File: src/rtl/writeback_arbiter.sv
// Register-file write-port arbiter: ALU results win, LSU results queue in a FIFO,
// with a starvation limiter. Define WB_HAZARD_EN for per-register busy tracking.
module writeback_arbiter #(
    parameter int DEPTH      = 2,
    parameter int STARVE_MAX = 4
) (
    input  logic        clock,
    input  logic        reset_n,
    input  logic        alu_valid,
    input  logic [4:0]  alu_rd,
    input  logic [31:0] alu_data,
    input  logic        lsu_valid,
    output logic        lsu_ready,
    input  logic [4:0]  lsu_rd,
    input  logic [31:0] lsu_data,
    output logic        alu_stall,
    output logic [4:0]  wr_addr,
    output logic [31:0] wr_data,
    output logic        wr_ena,
    output logic [31:0] busy_mask
);
    localparam int PW = $clog2(DEPTH);
    localparam int CW = $clog2(DEPTH + 1) + 1;

    typedef struct packed {
        logic [4:0]  rd;
        logic [31:0] data;
    } wb_entry_t;

    wb_entry_t     mem [DEPTH];
    logic [PW-1:0] head, tail;
    logic [PW:0]   count;
    logic [3:0]    starve, starve_next;
    logic          empty, full, push, pop, alu_win;

    assign empty     = (count == '0);
    assign full      = (count == (PW+1)'(DEPTH));
    // Ready depends only on registered occupancy; a same-cycle pop does not help.
    assign lsu_ready = !full;
    assign push      = lsu_valid && !full && (lsu_rd != 5'd0);
    assign alu_win   = alu_valid && (alu_rd != 5'd0);
    assign pop       = !alu_win && !empty;

    always_comb begin
        starve_next = starve;
        if (empty || pop)
            starve_next = '0;
        else if (alu_win && starve != 4'(STARVE_MAX))
            starve_next = starve + 4'd1;
    end

    always_ff @(posedge clock) begin
        if (push)
            mem[tail] <= '{rd: lsu_rd, data: lsu_data};
    end

    always_ff @(posedge clock or negedge reset_n) begin
        if (!reset_n) begin
            head      <= '0;
            tail      <= '0;
            count     <= '0;
            starve    <= '0;
            alu_stall <= 1'b0;
            wr_ena    <= 1'b0;
            wr_addr   <= '0;
            wr_data   <= '0;
        end else begin
            if (push) tail <= tail + PW'(1);
            if (pop)  head <= head + PW'(1);
            unique case ({push, pop})
                2'b10:   count <= count + (PW+1)'(1);
                2'b01:   count <= count - (PW+1)'(1);
                default: ;
            endcase
            starve <= starve_next;
            // One-cycle pulse; the stalled cycle normally pops and clears the counter.
            alu_stall <= (starve_next == 4'(STARVE_MAX)) && !alu_stall;
            if (alu_win) begin
                wr_ena  <= 1'b1;
                wr_addr <= alu_rd;
                wr_data <= alu_data;
            end else if (pop) begin
                wr_ena  <= 1'b1;
                wr_addr <= mem[head].rd;
                wr_data <= mem[head].data;
            end else begin
                wr_ena  <= 1'b0;
            end
        end
    end

`ifdef WB_HAZARD_EN
    logic [CW-1:0] pend [32];
    logic          wr_lsu;

    // A register stays busy until the edge after its last LSU write leaves the output flop.
    always_ff @(posedge clock or negedge reset_n) begin
        if (!reset_n) begin
            wr_lsu <= 1'b0;
            for (int r = 0; r < 32; r++) pend[r] <= '0;
        end else begin
            wr_lsu <= pop;
            for (int r = 0; r < 32; r++)
                pend[r] <= pend[r] + CW'(push && lsu_rd == 5'(r))
                                   - CW'(wr_lsu && wr_addr == 5'(r));
        end
    end

    always_comb begin
        busy_mask = '0;
        for (int r = 0; r < 32; r++) busy_mask[r] = (pend[r] != '0);
    end
`else
    assign busy_mask = '0;
`endif

    a_no_alu_during_stall: assert property (
        @(posedge clock) disable iff (!reset_n) !(alu_valid && alu_stall));

endmodule

File: config.mk
export PLATFORM = asap7
export DESIGN_NAME = writeback_arbiter
export DESIGN_NICKNAME = d
export VERILOG_FILES = /design/src/rtl/writeback_arbiter.sv
export SDC_FILE = /design/constraint.sdc
export NUM_CORES = 1
export LEC_CHECK = 0
export BUFFER_PORTS_ARGS = -buffer_cell BUFx2_ASAP7_75t_R
export CAP_MARGIN = 10
export CORE_ASPECT_RATIO = 0.7
export CORE_MARGIN = 3
export CORE_UTILIZATION = 50
export CORNER = WC
export DETAILED_ROUTE_END_ITERATION = 10
export HOLD_SLACK_MARGIN = 6.0
export PLACE_DENSITY = 0.78
export SYNTH_ARGS = -nofsm -noshare
export SYNTH_HDL_FRONTEND = slang
export SYNTH_SLANG_ARGS = --single-unit
File: constraint.sdc
# times in ps, capacitances in fF
create_clock -name clock -period 340 [get_ports clock]
set_input_delay 68 -clock clock [delete_from_list [all_inputs] [get_ports clock]]
set_output_delay 68 -clock clock [all_outputs]
set_load 10 [all_outputs]
Word-level counts from Yosys, hierarchy flattened
Memories as Yosys holds them, arrays and structs flattened. Cells that the tools add are included.

Register bits after elaboration: 47. Memory bits (writable): 74. ROM bits: 0. Latch bits: 0. Memories kept: 1. Input bits: 78. Output and inout port bits: 72.

Memory list: mem (words 2, bits a word 37, read ports 1, clocked after Yosys merged registers in 0, wr ports 1, line 30) `wb_entry_t mem [DEPTH];`.

Add/sub/neg operators: 5. Bitwise gates (word level): 0. Shift-type cells: 0. Multipliers: 0. Reduce and logical (&&, ||, !) cells: 16. $lt $le $gt $ge: 0. Equality and inequality tests: 5. Muxes and demuxes: 11. Div/mod/pow operators: 0.

Operators with widths (count): two-way mux 32 bit (2); two-way mux 5 bit (2); nonzero test 5 bit (2); two-way mux 4 bit (2); logical AND 1 bit (6); adder 4 x 1 -> 4 bit (second input constant) (1); equality test 2 bit (second input constant) (2); equality test 4 x 3 -> 1 bit (second input constant) (1); zero test 1 bit (4); two-way mux 1 bit (4); != test 4 x 3 -> 1 bit (second input constant) (1); case mux 2 bit (2 select lines) (1); nonzero test 2 bit (2); adder 1 bit (second input constant) (2); adder 2 x 1 -> 2 bit (second input constant) (1); equality test 2 x 1 -> 1 bit (second input constant) (1); zero test 2 bit (1); subtractor 2 x 1 -> 2 bit (second input constant) (1); logical OR 1 bit (1).

Depth between registers and ports, before layout
Gate-level depths: netlist of run 1.

Depth after elaboration: 8. Gate-level depth with buffers: 7.

Worst setup path after synthesis of run 1
OpenSTA, ideal clock, no wires.

Path type: input to register. From: input lsu_rd[4]. To: register count[0]. Library setup time: 34.2 ps. Cell stages on the path: 6. Data arrival time: 351.1 ps. Path buffers: 2. Path slack: -45.3 ps. Path through: OR5x1 OA211x2 BUFx6f BUFx12f XNOR2x1 XNOR2x2.

Cells in the longest elaborated chain, start to end: 4. Elaborated cells on any way between the ends: 6.

RTL lines: start, declared (line 14) `input logic [4:0] lsu_rd,`; nonzero test 5 bit (*) (line 40) `assign push = lsu_valid && !full && (lsu_rd != 5'd0);`; logical AND 1 bit (*) (line 40); equality test 2 x 1 -> 1 bit or equality test 2 bit (tied branches) (line 70) `unique case ({push, pop})`; case mux 2 bit (2 select lines) or nonzero test 2 bit (tied branches); end signal, assigned (line 71) `2'b10: count <= count + (PW+1)'(1);`; end signal, assigned (line 72) `2'b01: count <= count - (PW+1)'(1);`; end, declared (line 32) `logic [PW:0] count;`.

Every way passes the cells marked *; elsewhere a longest branch is shown, timed or not. A chain may end at the register's enable or synchronous reset.

Worst setup path after layout of run 1
From: register count[0]. To: register wr_data[2].

Cells in the longest elaborated chain, start to end: 4.

RTL lines: zero test 2 bit (line 36) `assign empty = (count == '0);`; zero test 1 bit (line 42) `assign pop = !alu_win && !empty;`; logical AND 1 bit (line 42); nonzero test 2 bit (no source line); end signal, assigned (line 81) `wr_data <= alu_data;`; end signal, assigned (line 85) `wr_data <= mem[head].data;`; end, declared (line 18) `output logic [31:0] wr_data,`.

Every way passes these cells.

==> reports/metrics.yaml, run 1 <==
synth:
  synthCells: 616
  ys_seq_area_share_pct: 46.5
  synth_cell_type_count: 32
  ys_ff_latch: 121
  netlist_area_um2: 84.7
  yosysWarnings: 1
  syn_area_per_cell_um2: 0.137
clock_tree:
  cts_root_buf: "BUFx4"
  cts_tree: "done"
  htree_levels: 4
  cts_buffers: 17
  clock_sink_count: 121
  insertion_delay_ps: 122
  cts.path.max_buffers: 2
  clkTransAtPathRegs_ps: 21
finish:
  postLayoutCellArea_um2: 122
  synthToLayoutAreaGrowth_pct: 43.9
  diodes: 0
  finalNetCount: 1064
  drive_above_1_share_pct: 51.5
worst_setup_path:
  arrival_ps: 480
  critPathRequiredTime_ps: 428
  setup.worst_path.start: "count[0]"
  critical-path-top-delay-family: "buffers and inverters"
  criticalPathCategory: "flop to flop"
  crit_slowest_cell: "DFFASRHQNx1"
  worst_setup_path_start_kind: "flop"
  path_buf_inv: 3
  cp_num_cells: 7
  cp_common_cell: "BUFx6f"
  end_kind: "flop"
  critPathMaxStageDelay_ps: 92
  crit_path_max_fanout: 8
  reg2regPathDepth: 7
  worstReg2RegStart: "count[0]"
  crit_path_cell_trace: "BUFx3 -> BUFx6f -> NAND2x2 -> BUFx6f -> OA211x2 -> AO221x1 -> OA21x2"
sta:
  drv_slew: 0
  postLayoutSetupSlackWorst_ps: -51.8
  hold_viol: 0
  hold_ws_ps: 11.9
  max_freq_ghz: 2.55
  fin_crit_ps: 392
  setup_viol: 153
  tightest_slew_ps: 140
  slew_headroom_pct: 56.1
  rsz0062_at_grt: "yes"
  finalCritPeriodShare_pct: 115
  fin_skew_ps: 7.51
global_route:
  grt_pass1_vias: 6880
  grt_pass1_wl_um: 3760
  overflow: 0
  grt_start_max_net_pins: 30
  track_usage_pct: 8.19
floorplan:
  core_region_area_um2: 163
  io_pins: 150
  die_area_um2: 364
  std_cell_rows: 39
  start_util_pct: 51.9
  die_w_um: 21.6
  die_h_um: 16.9
hold_path:
  worstHoldStart: "lsu_rd[1]"
  hp-class: "input pin to flop"
  whs_path_depth: 3
routing:
  post_drt_via_cell_ratio: 6.92
  routed_wl_um: 2570
  drc: 0
  drt_first_pass_iters: 4
  antenna_left: 0
  wire_per_inst_um: 2.38
  wl_m4_um: 394
  num_vias: 7452
  drtIter0Drc: 200
  m2_length_um: 798
  wl_m3_um: 1240
run_status:
  violations: "negative setup slack"
  status: "complete, but fails checks"
placed_design:
  io_buffers: 117
  place.gp.congestion: 0.556
  dpl-instance-area_um2: 96.8
  dp_hpwl_um: 1660
flow_run:
  maxCapViolCount: 0
pwr:
  p_per_area_mw_per_mm2: 18800
  ir_worst_vdd_uv: 10600
  p_leak_nw: 1360
## state kept, by name (all words and copies together) (netlist names)
register,flops
tail,1
starve,4
wr_addr,5
alu_stall,1
wr_data,32
mem,74
count,2
wr_ena,1
head,1
## through the flow
step	total power, mW	utilization [%]	TNS (ps)	std cells	worst slack, ps
2_1_floorplan	1.52	-	-3392	693	-45.1
3_3_place_gp	1.66	59.3	-5142	852	-65.7
4_1_cts	2.24	72.6	-3493	1035	-51.3
3_5_place_dp	1.68	59.3	-5573	852	-71.9
6_report	2.29	74.7	-4379	1077	-51.8
5_1_grt	2.35	74.7	-5486	1077	-65.6
## report_power, final
group	total, mW	internal (mW)	switching, mW
combinational	1.23	0.595	0.633
clock	0.375	0.241	0.134
sequential	0.683	0.595	0.0873
## per-layer routing
layer	GRT usage [%]	part of all wire (%)
M2	16.5	31
M3	16.4	48
M4	4.44	15
M5	2.67	5.2
M6	0	0
M7	0	0
## worst min-delay path, delay by kind of cell
kind	cells	cell delay [ps]
AOI/OAI and AO/OA	1	31
buffers and inverters	2	55
## placed cells by master, fill, tap and decap left out, drive strengths merged
| cell type | n |
|---|---|
| OR3 | 1 |
| DFFASRHQN | 47 |
| TIELO | 32 |
| OR5 | 2 |
| AO221 | 35 |
| OA21 | 35 |
| AO21 | 80 |
| AOI21 | 37 |
| XNOR2 | 3 |
| INV | 83 |
| NOR2 | 1 |
| AND5 | 1 |
| AO32 | 1 |
| OA211 | 38 |
| AND3 | 40 |
| OR2 | 1 |
| AND4 | 3 |
| BUF | 380 |
| TIEHI | 47 |
| DFFHQN | 74 |
| NAND2 | 41 |
| AND2 | 10 |
| XOR2 | 3 |
| AO22 | 2 |
| NAND3 | 2 |
## synth_stat cells
| library cell | count | area, µm² |
|---|---|---|
| XNOR2x1 | 2 | 0.350 |
| NAND2x2 | 1 | 0.146 |
| OA21x2 | 35 | 3.57 |
| AND2x2 | 2 | 0.175 |
| XNOR2x2 | 1 | 0.160 |
| AND5x1 | 1 | 0.117 |
| DFFHQNx1 | 74 | 21.6 |
| TIEHIx1 | 1 | 0.0437 |
| AOI21x1 | 37 | 4.32 |
| AND3x1 | 40 | 3.50 |
| BUFx12f | 2 | 0.525 |
| AO22x1 | 2 | 0.262 |
| OR2x2 | 1 | 0.0875 |
| TIELOx1 | 1 | 0.0437 |
| XOR2x2 | 3 | 0.481 |
| OR5x1 | 2 | 0.233 |
| BUFx6f | 7 | 1.02 |
| AO21x2 | 11 | 1.12 |
| BUFx2 | 72 | 5.25 |
| NAND2x1 | 40 | 3.50 |
| NAND3x1 | 2 | 0.321 |
| AO221x1 | 35 | 5.10 |
| BUFx3 | 3 | 0.262 |
| NOR2x1 | 1 | 0.0875 |
| AND4x1 | 3 | 0.306 |
| AO32x1 | 1 | 0.117 |
| OR3x1 | 1 | 0.0875 |
| AND2x4 | 1 | 0.146 |
| OA211x2 | 38 | 4.43 |
| DFFASRHQNx1 | 47 | 17.8 |
| AO21x1 | 69 | 6.04 |
| INVx1 | 80 | 3.50 |
## kinds of logic after synthesis
family                    synth area share [%]
buffers and inverters                     12.5
and+or+nand+nor                           10.3
xor gates and xnor gates                  1.17
DFF                                       46.5
AOI/OAI and AO/OA                         29.5
other                                    0.103
## final timing paths
kind / to / slack, ps
worst max-delay path: wr_data[2] / -52
worst min-delay path: mem[0][33] / 12
worst max register to register: wr_data[2] / -52
worst min register to register: mem[1][7] / 95
max in group asynchronous: wr_data[3] / 248
min in group asynchronous: starve[3] / 25
## what timing repair did
item | CTS | global route
pin swaps | 46 | 4
gates cloned | 12 | 0
hold buffers | 105 | 26
setup endpoints to repair | 153 | 157
gates resized for setup | 166 | 21
endpoints found under the hold margin | 117 | 26
setup buffers | 34 | 16
## cell type report
cell class / count / area [µm²]
multi-input combinational: 336 / 36.1
inverter: 80 / 3.92
tie: 79 / 3.46
timing repair buffer: 351 / 31.3
tap: 78 / 2.27
clock buffer: 29 / 5.18
fill: 655 / 41.3
clock inverter: 3 / 0.248
sequential: 121 / 39.4
(Power assumes the default switching activity.)
==> run 2: changes to the inputs <==
Settings changed: HOLD_SLACK_MARGIN 6.0 to 3.0, TNS_END_PERCENT set to 30.
==> run 2 against run 1 <==
  * The run still ends with negative setup slack unresolved
  * Design area shrank 2.2%
  * Utilization shrank 1.6 points
  * Sequential power is essentially flat
  * Power shrank 1.8%
==> reports/metrics.yaml, run 2 (synthesized netlist as in run 1, its figures left out) <==
worst_setup_path:
  crit_path_cell_trace: "BUFx3 -> BUFx6f -> NAND2x2 -> BUFx6f"
  reg2regPathDepth: 7  # unchanged
  path_buf_inv: 3  # unchanged
  crit_path_max_fanout: 2  # -6
  arrival_ps: 343  # -138 ps
  critical-path-top-delay-family: "buffers and inverters"
  crit_slowest_cell: "DFFASRHQNx1"
  worst_setup_path_start_kind: "flop"
  cp_num_cells: 4  # -3
  criticalPathCategory: "flop to output pin"
  end_kind: "output pin"
  cp_common_cell: "BUFx6f"
  critPathMaxStageDelay_ps: 93  # about the same
  critPathRequiredTime_ps: 272  # -156 ps
floorplan:
  start_util_pct: 51.9  # unchanged
  io_pins: 150  # unchanged
  std_cell_rows: 39  # unchanged
  die_area_um2: 364  # unchanged
  die_w_um: 21.6  # unchanged
  core_region_area_um2: 163  # unchanged
  die_h_um: 16.9  # unchanged
pwr:
  power_mw: 2.24  # -1.8%
  p_leak_nw: 1310  # -3.7%
  p_per_area_mw_per_mm2: 18800  # +0.36%
  ir_worst_vdd_uv: 8710  # -18%
routing:
  wire_per_inst_um: 2.44  # +2.6%
  post_drt_via_cell_ratio: 7.06  # +2.1%
  antenna_left: 0  # unchanged
  num_vias: 7471  # +0.25%
  routed_wl_um: 2590  # +0.82%
  drc: 0  # unchanged
  drtIter0Drc: 247  # +24%
  drt_first_pass_iters: 4  # unchanged
placed_design:
  place.gp.congestion: 0.571  # +2.6%
  pre_cts_ws_ps: -68.3  # +3.62 ps
  placed_cells: 845  # -0.82%
  io_buffers: 117  # unchanged
  dp_hpwl_um: 1690  # +1.6%
sta:
  max_freq_ghz: 2.43  # -4.6%
  fin_skew_ps: 7.37  # -0.143 ps
  drv_slew: 0  # unchanged
  rsz0062_at_grt: "yes"
  slew_headroom_pct: 60.0  # +3.9 points
  postLayoutSetupSlackWorst_ps: -70.7  # -18.9 ps
  tightest_slew_ps: 128  # -12.5 ps
  hold_viol: 0  # unchanged
  fin_crit_ps: 411  # +18.9 ps
  finalCritPeriodShare_pct: 121  # +5.6 points
  setup_viol: 157  # +2.6%
  hold_ws_ps: 7.42  # -4.44 ps
finish:
  drive_above_1_share_pct: 51.1  # -0.33 points
  finalNetCount: 1045  # -1.8%
  seqCellArea_um2: 39.4  # unchanged
  postLayoutCoreUtil_pct: 73.0  # -1.6 points
  final_cell_mix: "BUFx2, DFFHQNx1, AO21x1, BUFx6f"
  fin_cells: 1058  # -1.8%
  largest_reg_flops: 74  # unchanged
  layout_commonest_cell: "BUFx2"
  diodes: 0  # unchanged
  fillers: 655  # unchanged
  reg_top3: "mem (74), wr_data (32), wr_addr (5)"
  multi_input_area_um2: 34.9  # -3.2%
  synthToLayoutAreaGrowth_pct: 40.7
  regMostFlops: "mem"
run_status:
  status: "complete, but fails checks"
  violations: "negative setup slack"
clock_tree:
  insertion_delay_ps: 126  # +4 ps
  clkTransAtPathRegs_ps: 22  # about the same
  cts_root_buf: "BUFx4"
  cts_tree: "done"
  htree_levels: 4  # unchanged
  cts.path.max_buffers: 2  # unchanged
  clock_sink_count: 121  # unchanged
  cts_buffers: 17  # unchanged
hold_path:
  whs_path_depth: 3  # unchanged
  hp-class: "input pin to flop"
global_route:
  track_usage_pct: 7.85  # -0.34 points
  overflow: 0  # unchanged
  grt_start_max_net_pins: 38  # +27%
  grt_pass1_wl_um: 3580  # -4.9%
  grt_pass1_vias: 6497  # -5.6%
flow_run:
  maxCapViolCount: 0  # unchanged
[run 2: changes by cell type in the layout (fill, tap and decap cells not counted), moves of 2 or more]
cell / before / now
AND2x4: 7 / 0
BUFx10: 19 / 17
BUFx2: 272 / 267
BUFx24: 0 / 2
BUFx3: 7 / 4
BUFx5: 1 / 3
BUFx6f: 67 / 60
BUFx8: 4 / 0
INVx1: 52 / 45
INVx2: 27 / 35
INVx3: 3 / 8
[run 2: final timing paths]
kind                             startpoint           to  slack, ps
worst max-delay path               count[0]    lsu_ready        -71
worst min-delay path            lsu_data[8]    mem[0][8]          7
worst max register to register     count[0]  wr_data[18]        -55
worst min register to register   mem[1][26]   mem[1][26]         96
max in group asynchronous           reset_n         tail        274
min in group asynchronous           reset_n   wr_addr[3]         14
[run 2: stage by stage]
step | TNS (ps) | area (µm²)
after floorplan | -3585 | 88.1
after global placement | -5246 | 96.0
after detailed placement | -5591 | 96.0
after CTS | -3508 | 115
after global routing | -5693 | 119
final | -4402 | 119
[run 2: layout make-up]
| type | count | share of cell area [%] |
|---|---|---|
| inverters | 80 | 3.36 |
| multi-input cells | 330 | 29.3 |
| clock buffers | 23 | 3.99 |
| well taps | 78 | 1.91 |
| tie cells | 79 | 2.90 |
| repair buffers | 338 | 24.9 |
| flip-flops and latches | 121 | 33.1 |
| clock inverters | 9 | 0.575 |
[run 2: per-layer routing]
layer	part of all wire [%]	routed length [µm]	global-route usage, %
M7	0	0	0
M6	0	0	0
M5	6.7	173	3.52
M4	18	454	4.13
M3	46	1190	14.2
M2	30	771	16.8
[run 2: power breakdown]
group	switching (mW)	internal (mW)	total, mW
sequential	0.0891	0.595	0.685
combinational	0.632	0.549	1.18
clock	0.141	0.237	0.378
[run 2: repair_timing]
item | CTS | global route
hold buffers | 100 | 38
endpoints found under the setup margin | 152 | 159
pin swaps | 42 | 3
endpoints found under the hold margin | 112 | 38
resized for setup | 157 | 23
setup buffers | 33 | 3
cloned | 2 | 5
[run 2: worst register-to-register path, delay by kind of cell (launching register included)]
kind | cells | stage delay, ps
and+or+nand+nor | 1 | 40
AOI/OAI and AO/OA | 3 | 116
DFF | 1 | 93
buffers and inverters | 3 | 113
==> run 3: changes to the inputs <==
Settings changed: CORE_ASPECT_RATIO 0.7 to 0.8, CTS_CLUSTER_SIZE set to 16, RECOVER_POWER set to 50.
==> run 3 against run 2 <==
  * The flow still finishes with violations (negative setup slack)
  * Die area shrank 0.41%
  * Combinational power hardly changed
  * Non-clock buffer count down 28
  * Critical path depth is 3 higher
  * Count of clock-buffer cells in the layout rose by 3
  * Cell count down 2.3%
  * Power fell by 1.3%
  * Register-to-register slack better by 5 ps
  * Sequential share of layout area increased by 0.68 points
  * Clock skew decreased by 0.14 ps
  * Critical path type is now flop to flop
==> reports/metrics.yaml, run 3 (synthesized netlist as in run 1, its figures left out) <==
run_status:
  status: "complete, but fails checks"
  violations: "negative setup slack"
floorplan:
  start_util_pct: 51.4  # -0.48 points
  die_area_um2: 363  # -0.41%
  die_w_um: 20.6  # -4.7%
  die_h_um: 17.6  # +4.5%
  std_cell_rows: 42  # +7.7%
  core_region_area_um2: 165  # +0.94%
  io_pins: 150  # unchanged
routing:
  drt_first_pass_iters: 5  # +1
  drtIter0Drc: 258  # +4.5%
  routed_wl_um: 2440  # -5.6%
  num_vias: 7171  # -4.0%
  drc: 0  # unchanged
  post_drt_via_cell_ratio: 6.94  # -1.8%
  wire_per_inst_um: 2.36  # -3.5%
  antenna_left: 0  # unchanged
finish:
  drive_above_1_share_pct: 49.6  # -1.5 points
  diodes: 0  # unchanged
  reg_top3: "mem (74), wr_data (32), wr_addr (5)"
  regMostFlops: "mem"
  fin_cells: 1034  # -2.3%
  final_cell_mix: "BUFx2, DFFHQNx1, AO21x1, BUFx6f"
  layout_commonest_cell: "BUFx2"
  finalNetCount: 1016  # -2.8%
  postLayoutCoreUtil_pct: 70.9  # -2.1 points
  synthToLayoutAreaGrowth_pct: 37.9
  largest_reg_flops: 74  # unchanged
sta:
  rsz0062_at_grt: "yes"
  postLayoutSetupSlackWorst_ps: -50.1  # +20.6 ps
  setup_viol: 159  # +1.3%
  tightest_slew_ps: 172  # +44.2 ps
  drv_slew: 0  # unchanged
  finalCritPeriodShare_pct: 115  # -6.1 points
  hold_viol: 0  # unchanged
  max_freq_ghz: 2.56  # +5.3%
  fin_crit_ps: 390  # -20.6 ps
  fin_skew_ps: 7.22  # -0.143 ps
  slew_headroom_pct: 46.2  # -14 points
clock_tree:
  cts_buffers: 17  # unchanged
  cts_tree: "done"
  htree_levels: 4  # unchanged
  cts.path.max_buffers: 2  # unchanged
  cts_root_buf: "BUFx4"
  clkTransAtPathRegs_ps: 21  # about the same
  insertion_delay_ps: 123  # -3 ps
  clock_sink_count: 121  # unchanged
worst_setup_path:
  end_kind: "flop"
  r2r_setup_slack_ps: -50  # +5 ps
  critical-path-top-delay-family: "buffers and inverters"
  crit_slowest_cell: "DFFASRHQNx1"
  cp_num_cells: 7  # +3
  arrival_ps: 479  # +136 ps
  worstReg2RegStart: "count[0]"
  cp_common_cell: "BUFx3"
  worst_setup_path_start_kind: "flop"
  path_buf_inv: 3  # unchanged
  crit_path_max_fanout: 6  # +4
  crit_path_cell_trace: "BUFx3 -> BUFx6f -> NAND2x2 -> BUFx3 -> OA211x2 -> AO221x1 -> OA21x2"
  criticalPathCategory: "flop to flop"
  setup.worst_path.start: "count[0]"
  critPathMaxStageDelay_ps: 94  # about the same
  worstReg2RegEnd: "wr_data[30]"
  critPathRequiredTime_ps: 429  # +157 ps
  reg2regPathDepth: 7  # unchanged
  crit_end: "wr_data[30]"
global_route:
  grt_pass1_vias: 6266  # -3.6%
  overflow: 0  # unchanged
  grt_pass1_wl_um: 3410  # -4.6%
  grt_start_max_net_pins: 44  # +16%
  track_usage_pct: 7.50  # -0.35 points
pwr:
  p_per_area_mw_per_mm2: 19000  # +0.73%
  ir_worst_vdd_uv: 9070  # +4.1%
  power_mw: 2.22  # -1.3%
  p_leak_nw: 1270  # -2.9%
placed_design:
  placed_cells: 848  # +0.36%
  dp_hpwl_um: 1690  # +0.18%
  io_buffers: 117  # unchanged
  place.gp.congestion: 0.564  # -1.1%
flow_run:
  maxCapViolCount: 0  # unchanged
hold_path:
  whs_path_depth: 3  # unchanged
  worstHoldStart: "lsu_data[19]"
  hp-class: "input pin to flop"
run 3: cell count changes in the layout (fill, tap and decap cells not counted), moves of 2 or more:
cell	before	now
INVx3	8	5
BUFx10	17	19
BUFx3	4	10
BUFx12f	2	0
BUFx2	267	240
BUFx6f	60	58
run 3: metrics by stage:
stage               hold slack [ps]  cell area (µm²)  TNS [ps]  setup slack, ps
floorplan                      39.8             88.1     -3585            -45.1
global placement               81.8             95.7     -5117            -64.1
finish                         7.56              117     -4425            -50.1
detailed placement             83.3             95.7     -5840            -72.5
global route                   2.18              117     -5873            -57.6
CTS                            3.14              112     -2718            -43.5
run 3: how the worst min path moves through the flow:
stage                             end
after global placement     wr_data[7]
final                      mem[0][19]
after detailed placement   wr_data[9]
after CTS                 wr_data[12]
after floorplan             alu_stall
after global routing      wr_data[10]
run 3: per-layer routing:
| layer | vias up | routed length [µm] | track usage [%] |
|---|---|---|---|
| M1 | 2652 | - | - |
| M2 | 3756 | 772 | 15.5 |
| M3 | 645 | 1110 | 14.1 |
| M4 | 118 | 388 | 3.93 |
| M5 | 0 | 172 | 3.25 |
| M6 | 0 | 0 | 0 |
| M7 | - | 0 | 0 |
run 3: what timing repair did:
action	4_1_cts	5_1_grt
resized for setup	163	22
pin swaps	4	27
setup endpoints to repair	157	159
hold endpoints to repair	111	67
hold buffers	71	51
cloned	2	3
setup buffers	23	5
run 3: cell type report:
type	instances	area [µm²]
clock buffer	26	4.94
clock inverter	5	0.365
fill	680	47.9
inverter	80	4.01
multi-input combinational	329	34.9
sequential	121	39.4
tap	84	2.45
tie	79	3.46
timing repair buffer	310	27.3
run 3: worst register-to-register path: cells and delay by family (launching register included):
kind            cells  stage delay, ps
buf+inv             3             116
simple gates        1              35
compound gates      3             112
flops               1              94
run 3: power breakdown:
part,leakage [nW],internal [mW],switching [mW]
Combinational,827,0.540,0.620
Sequential,339,0.595,0.0900
Clock,106,0.237,0.132
